--- config.mk ---
export PLATFORM = ihp-sg13g2
export DESIGN_NAME = traffic_queue_sensor
export DESIGN_NICKNAME = d
export VERILOG_FILES = /design/src/rtl/traffic_pkg.sv /design/src/rtl/traffic_lane.sv /design/src/rtl/traffic_queue_sensor.sv
export SDC_FILE = /design/constraint.sdc
export NUM_CORES = 1
export LEC_CHECK = 0
export BUFFER_PORTS_ARGS = -buffer_cell sg13g2_buf_2
export CORE_UTILIZATION = 25
export DETAILED_ROUTE_END_ITERATION = 8
export GPL_TIMING_DRIVEN = 0
export HOLD_SLACK_MARGIN = 0.05
export PLACE_DENSITY_LB_ADDON = 0.3
export SLEW_MARGIN = 20
export SYNTH_ARGS = -nofsm -noshare
export SYNTH_HDL_FRONTEND = slang
export SYNTH_SLANG_ARGS = --single-unit
--- constraint.sdc ---
create_clock -name clk -period 1.2 [get_ports clk]
set_input_delay 0.18 -clock clk [delete_from_list [all_inputs] [get_ports clk]]
set_output_delay 0.18 -clock clk [all_outputs]
set_load 0.005 [all_outputs]
--- src/rtl/traffic_pkg.sv ---
// rtl/traffic_pkg.sv - light codes and violation codes shared by the queue sensor
package traffic_pkg;

  typedef enum logic [1:0] {
    RED       = 2'b00,
    YELLOW    = 2'b01,
    GREEN     = 2'b10,
    LIGHT_BAD = 2'b11
  } light_t;

  localparam logic [2:0] VIOL_NONE     = 3'd0;
  localparam logic [2:0] VIOL_BAD_CODE = 3'd1;
  localparam logic [2:0] VIOL_CONFLICT = 3'd2;
  localparam logic [2:0] VIOL_SEQ_A    = 3'd3;
  localparam logic [2:0] VIOL_SEQ_B    = 3'd4;

endpackage

--- src/rtl/traffic_lane.sv ---
// rtl/traffic_lane.sv - one street: queue counter, departure timer, drop pulse, sequence check
// Sequence check is present only when TRAFFIC_CHECK_EN is defined.
module traffic_lane
  import traffic_pkg::*;
#(
  parameter int QW         = 4,
  parameter int DEPART_CYC = 2
) (
  input  logic          clk,
  input  logic          reset,
  input  light_t        i_light,
  input  logic          i_arr,
  output logic [QW-1:0] o_q,
  output logic          o_drop
`ifdef TRAFFIC_CHECK_EN
  ,
  output logic          o_seq_err
`endif
);

  localparam int TW = (DEPART_CYC > 1) ? $clog2(DEPART_CYC) : 1;
  localparam logic [QW-1:0] QMAX = '1;

  logic [TW-1:0] r_timer;
  logic [QW-1:0] r_q;
  logic          r_drop;
  logic          w_green;
  logic          w_dep_slot;
  logic          w_dep;
  logic          w_full;

  // Code 11 falls through as not-GREEN, so a bad light never moves the queue.
  assign w_green    = (i_light == GREEN);
  assign w_dep_slot = (r_timer == TW'(DEPART_CYC - 1));
  assign w_dep      = w_green && w_dep_slot && (r_q != '0);
  assign w_full     = (r_q == QMAX);

  always_ff @(posedge clk or negedge reset) begin
    if (!reset) begin
      r_timer <= '0;
      r_q     <= '0;
      r_drop  <= 1'b0;
    end else begin
      r_timer <= (!w_green || w_dep_slot) ? '0 : r_timer + 1'b1;
      r_drop  <= i_arr && !w_dep && w_full;
      if (i_arr && !w_dep && !w_full)
        r_q <= r_q + 1'b1;
      else if (w_dep && !i_arr)
        r_q <= r_q - 1'b1;
    end
  end

  assign o_q    = r_q;
  assign o_drop = r_drop;

`ifdef TRAFFIC_CHECK_EN
  light_t r_prev;
  logic   w_legal;

  always_ff @(posedge clk or negedge reset) begin
    if (!reset)
      r_prev <= RED;
    else
      r_prev <= i_light;
  end

  assign w_legal = (i_light == r_prev)
                || (r_prev == GREEN  && i_light == YELLOW)
                || (r_prev == YELLOW && i_light == RED)
                || (r_prev == RED    && i_light == GREEN);

  assign o_seq_err = !w_legal;
`endif

endmodule

--- src/rtl/traffic_queue_sensor.sv ---
// rtl/traffic_queue_sensor.sv - two-street queue sensor with optional protocol checker
// Violation checker is built only when TRAFFIC_CHECK_EN is defined.
module traffic_queue_sensor
  import traffic_pkg::*;
#(
  parameter int QW         = 4,
  parameter int DEPART_CYC = 2
) (
  input  logic          clk,
  input  logic          reset,
  input  logic [1:0]    SA,
  input  logic [1:0]    SB,
  input  logic          arr_a,
  input  logic          arr_b,
  output logic          TA,
  output logic          TB,
  output logic [QW-1:0] qa,
  output logic [QW-1:0] qb,
  output logic          drop_a,
  output logic          drop_b,
  output logic          viol,
  output logic [2:0]    viol_code
);

`ifdef TRAFFIC_CHECK_EN
  logic w_seq_a;
  logic w_seq_b;
`endif

  traffic_lane #(.QW(QW), .DEPART_CYC(DEPART_CYC)) u_lane_a (
    .clk       (clk),
    .reset     (reset),
    .i_light   (light_t'(SA)),
    .i_arr     (arr_a),
    .o_q       (qa),
    .o_drop    (drop_a)
`ifdef TRAFFIC_CHECK_EN
    ,
    .o_seq_err (w_seq_a)
`endif
  );

  traffic_lane #(.QW(QW), .DEPART_CYC(DEPART_CYC)) u_lane_b (
    .clk       (clk),
    .reset     (reset),
    .i_light   (light_t'(SB)),
    .i_arr     (arr_b),
    .o_q       (qb),
    .o_drop    (drop_b)
`ifdef TRAFFIC_CHECK_EN
    ,
    .o_seq_err (w_seq_b)
`endif
  );

  // Presence flags come straight off the registered counts.
  assign TA = (qa != '0);
  assign TB = (qb != '0);

`ifdef TRAFFIC_CHECK_EN
  logic       w_bad;
  logic       w_conflict;
  logic [2:0] w_code;
  logic       r_viol;
  logic [2:0] r_code;

  assign w_bad      = (SA == LIGHT_BAD) || (SB == LIGHT_BAD);
  assign w_conflict = (SA != RED) && (SB != RED);

  always_comb begin
    w_code = VIOL_NONE;
    if (w_bad)
      w_code = VIOL_BAD_CODE;
    else if (w_conflict)
      w_code = VIOL_CONFLICT;
    else if (w_seq_a)
      w_code = VIOL_SEQ_A;
    else if (w_seq_b)
      w_code = VIOL_SEQ_B;
  end

  // Only the first violation is recorded; the flag is sticky until reset.
  always_ff @(posedge clk or negedge reset) begin
    if (!reset) begin
      r_viol <= 1'b0;
      r_code <= VIOL_NONE;
    end else if (!r_viol && (w_code != VIOL_NONE)) begin
      r_viol <= 1'b1;
      r_code <= w_code;
    end
  end

  assign viol      = r_viol;
  assign viol_code = r_code;
`else
  assign viol      = 1'b0;
  assign viol_code = VIOL_NONE;
`endif

endmodule

==> impl_metrics.csv <==
group,metric,value,unit
timing,fin_ws,132,ps
hold_path,hp-class,"in2reg",
setup_path,path_class,"reg2reg",
timing,finalSetupViolCount,0,
global_route,gr-total-overflow,0,
detailed_routing,detail_route.vias_per_cell,6.05,
floorplanning,io_pins,24,
clocking,clock_path_buffers,2,
timing,fin_crit_sh,89.0,%
clocking,numCtsBuffers,3,
placed_design,finalWeightedCongestion,0.505,
timing,max_freq,936,MHz
setup_path,endpoint_kind,"flip-flop",
timing,tightest_slew,226,ps
global_route,antenna_found_initial,0,
synth,yosysTopAreaCell,"dfrbpq_1",
synth,ys_ff_latch,12,
setup_path,crit_arrival,1100,ps
final_layout,final_common_cell,"buf_2",
floorplanning,rows,20,
synth,ys_seq_area_share,39.4,%
final_layout,layout_common_cells,"buf_2, buf_1, dfrbpq_1",
run_status,outcome,"finished clean",
floorplanning,design.core.area,0.00581,mm^2
placed_design,place_hpwl,2500,um
final_layout,antenna_cells,0,
timing,slew_headroom,91.0,%
global_route,grt_pass1_vias,793,
detailed_routing,routedWlPerCell,22.8,um
global_route,grt_usage,3.55,%
final_layout,nets,146,
detailed_routing,antenna_left,0,
final_layout,drive_above_1_share,23.5,%
floorplanning,fp.dieArea,0.0126,mm^2
timing,drv_fanout,0,
synth,syn_area,0.00149,mm^2
detailed_routing,finalWirelength,3110,um
clocking,cts.clk_slew.worst_paths,40,ps
final_layout,syn_to_final_growth,21.1,%
setup_path,crit_fanout,8,
clocking,htree_levels,1,
floorplanning,die_height,112,um
power_and_ir_drop,vdd_ir_drop_max,2.70,mV
synth,synth_cell_types,31,
detailed_routing,drt_iter0_markers,95,
synth,syn_area_per_cell,14.8,um^2
placed_design,dpl_worst_slack,41.3,ps
timing,hold_violations,0,
timing,skew,0.148,ps
clocking,clock-sinks,12,
global_route,grt_pass1_wl,4990,um
clocking,cts-root-buf,"buf_4",
clocking,cts_setup_buffers,0,
synth,synthCells,101,
timing,grt_setup_unrepaired,"false",
synth,ys.flop_type,"dfrbpq_1",
floorplanning,taps,0,
setup_path,start_kind,"flip-flop",
global_route,grt_max_degree,9,
setup_path,critPathRequiredTime,1240,ps
synth,yosys.area.top_type_share,39.4,%
detailed_routing,vias,823,
clocking,clk_latency,170,ps
synth,yosys-top-cells-area,"dfrbpq_1, o21ai_1, nor3_1",
detailed_routing,drc,0,
timing,min_period,1070,ps
floorplanning,die_w,112,um
clocking,cts_tree,"built",
power_and_ir_drop,leakage,257,nW
placed_design,port_buffers,18,
floorplanning,start_util,25.7,%
synth,ys_warn_count,1,
timing,slew_viol_final,0,
timing,tns,0,ps
run,drv_cap,0,
detailed_routing,detail_route.first_pass.iterations,4,
power_and_ir_drop,power.density,708,mW/mm^2
==> registers in the layout, indices dropped and copies added (netlist names) <==
signal	flops
u_lane_a.o_drop	1
u_lane_a.o_q	4
u_lane_a.r_timer	1
u_lane_b.o_drop	1
u_lane_b.o_q	4
u_lane_b.r_timer	1
==> timing repair <==
action / in CTS / in global routing
endpoints found under the setup margin: 0 / 1
hold buffers: 0 / 0
resized for setup: 0 / 1
==> Yosys cell counts, types with 3 or more instances <==
library cell and instances:
and3_1 5, a21oi_1 6, buf_8 3, buf_1 5
o21ai_1 9, nand2_1 7, nor3_1 8, nand4_1 4
dfrbpq_1 12, or2_1 3, nor2_1 5, inv_1 7
==> cell families after synthesis <==
| family | synth area share, % |
|---|---|
| simple gates | 32.4 |
| buf+inv | 12.3 |
| xor+xnor | 0.972 |
| other cells | 0.486 |
| mux | 1.22 |
| compound gates | 13.2 |
| flops | 39.4 |
==> layer usage <==
metal,wire (um),part of all wire (%),global-route usage (%)
Metal5,0,0,0
Metal4,49,1.6,0.116
Metal3,1480,48,5.40
Metal2,1580,51,9.17
==> worst max-delay path, cell delays in order (launching register included) <==
cell and delay, ps:
dfrbpq_1 190, nand3b_1 50, buf_4 90, buf_1 170, mux2_1 200, a22oi_1 100, nand4_1 130
==> final cells by class <==
type                    instances  area [um^2]
flip-flops and latches         12          588
inverters                       7         38.1
multi-input cells              70          722
clock buffers                   3         43.5
fillers                       398         4000
repair buffers                 29          243
tie cells                       4         29.0
plain buffers                  11          145
==> final timing paths <==
kind / startpoint / to / slack [ps] / cells past startpoint
max: u_lane_b.r_timer$_DFF_PN0_ / u_lane_b.o_q[1]$_DFFE_PN0P_ / 130 / 6
min: SA[0] / u_lane_a.r_timer$_DFF_PN0_ / 130 / 2
max reg2reg: u_lane_b.r_timer$_DFF_PN0_ / u_lane_b.o_q[1]$_DFFE_PN0P_ / 130 / 6
max in group asynchronous: reset / u_lane_b.o_q[2]$_DFFE_PN0P_ / 740 / 2
min reg2reg: u_lane_b.r_timer$_DFF_PN0_ / u_lane_b.r_timer$_DFF_PN0_ / 260 / 1
min in group asynchronous: reset / u_lane_b.o_q[1]$_DFFE_PN0P_ / 340 / 2
==> per-stage QoR <==
stage | instance area [um^2] | instances | power, mW | util, % | hold slack (ps)
6_report | 1810 | 136 | 1.28 | 31.2 | 128
5_1_grt | 1810 | 136 | 1.36 | 31.2 | 121
4_1_cts | 1800 | 136 | 1.28 | 31.0 | 124
3_5_place_dp | 1760 | 133 | 1.11 | 30.3 | 246
3_3_place_gp | 1680 | 122 | 1.06 | 28.9 | 240
2_1_floorplan | 1520 | 104 | 0.936 | - | 229
==> power by group <==
group	switching, mW	internal (mW)
Sequential	0.0398	0.628
Clock	0.0847	0.0920
Combinational	0.217	0.218
Power figures use the tool's default switching activity.
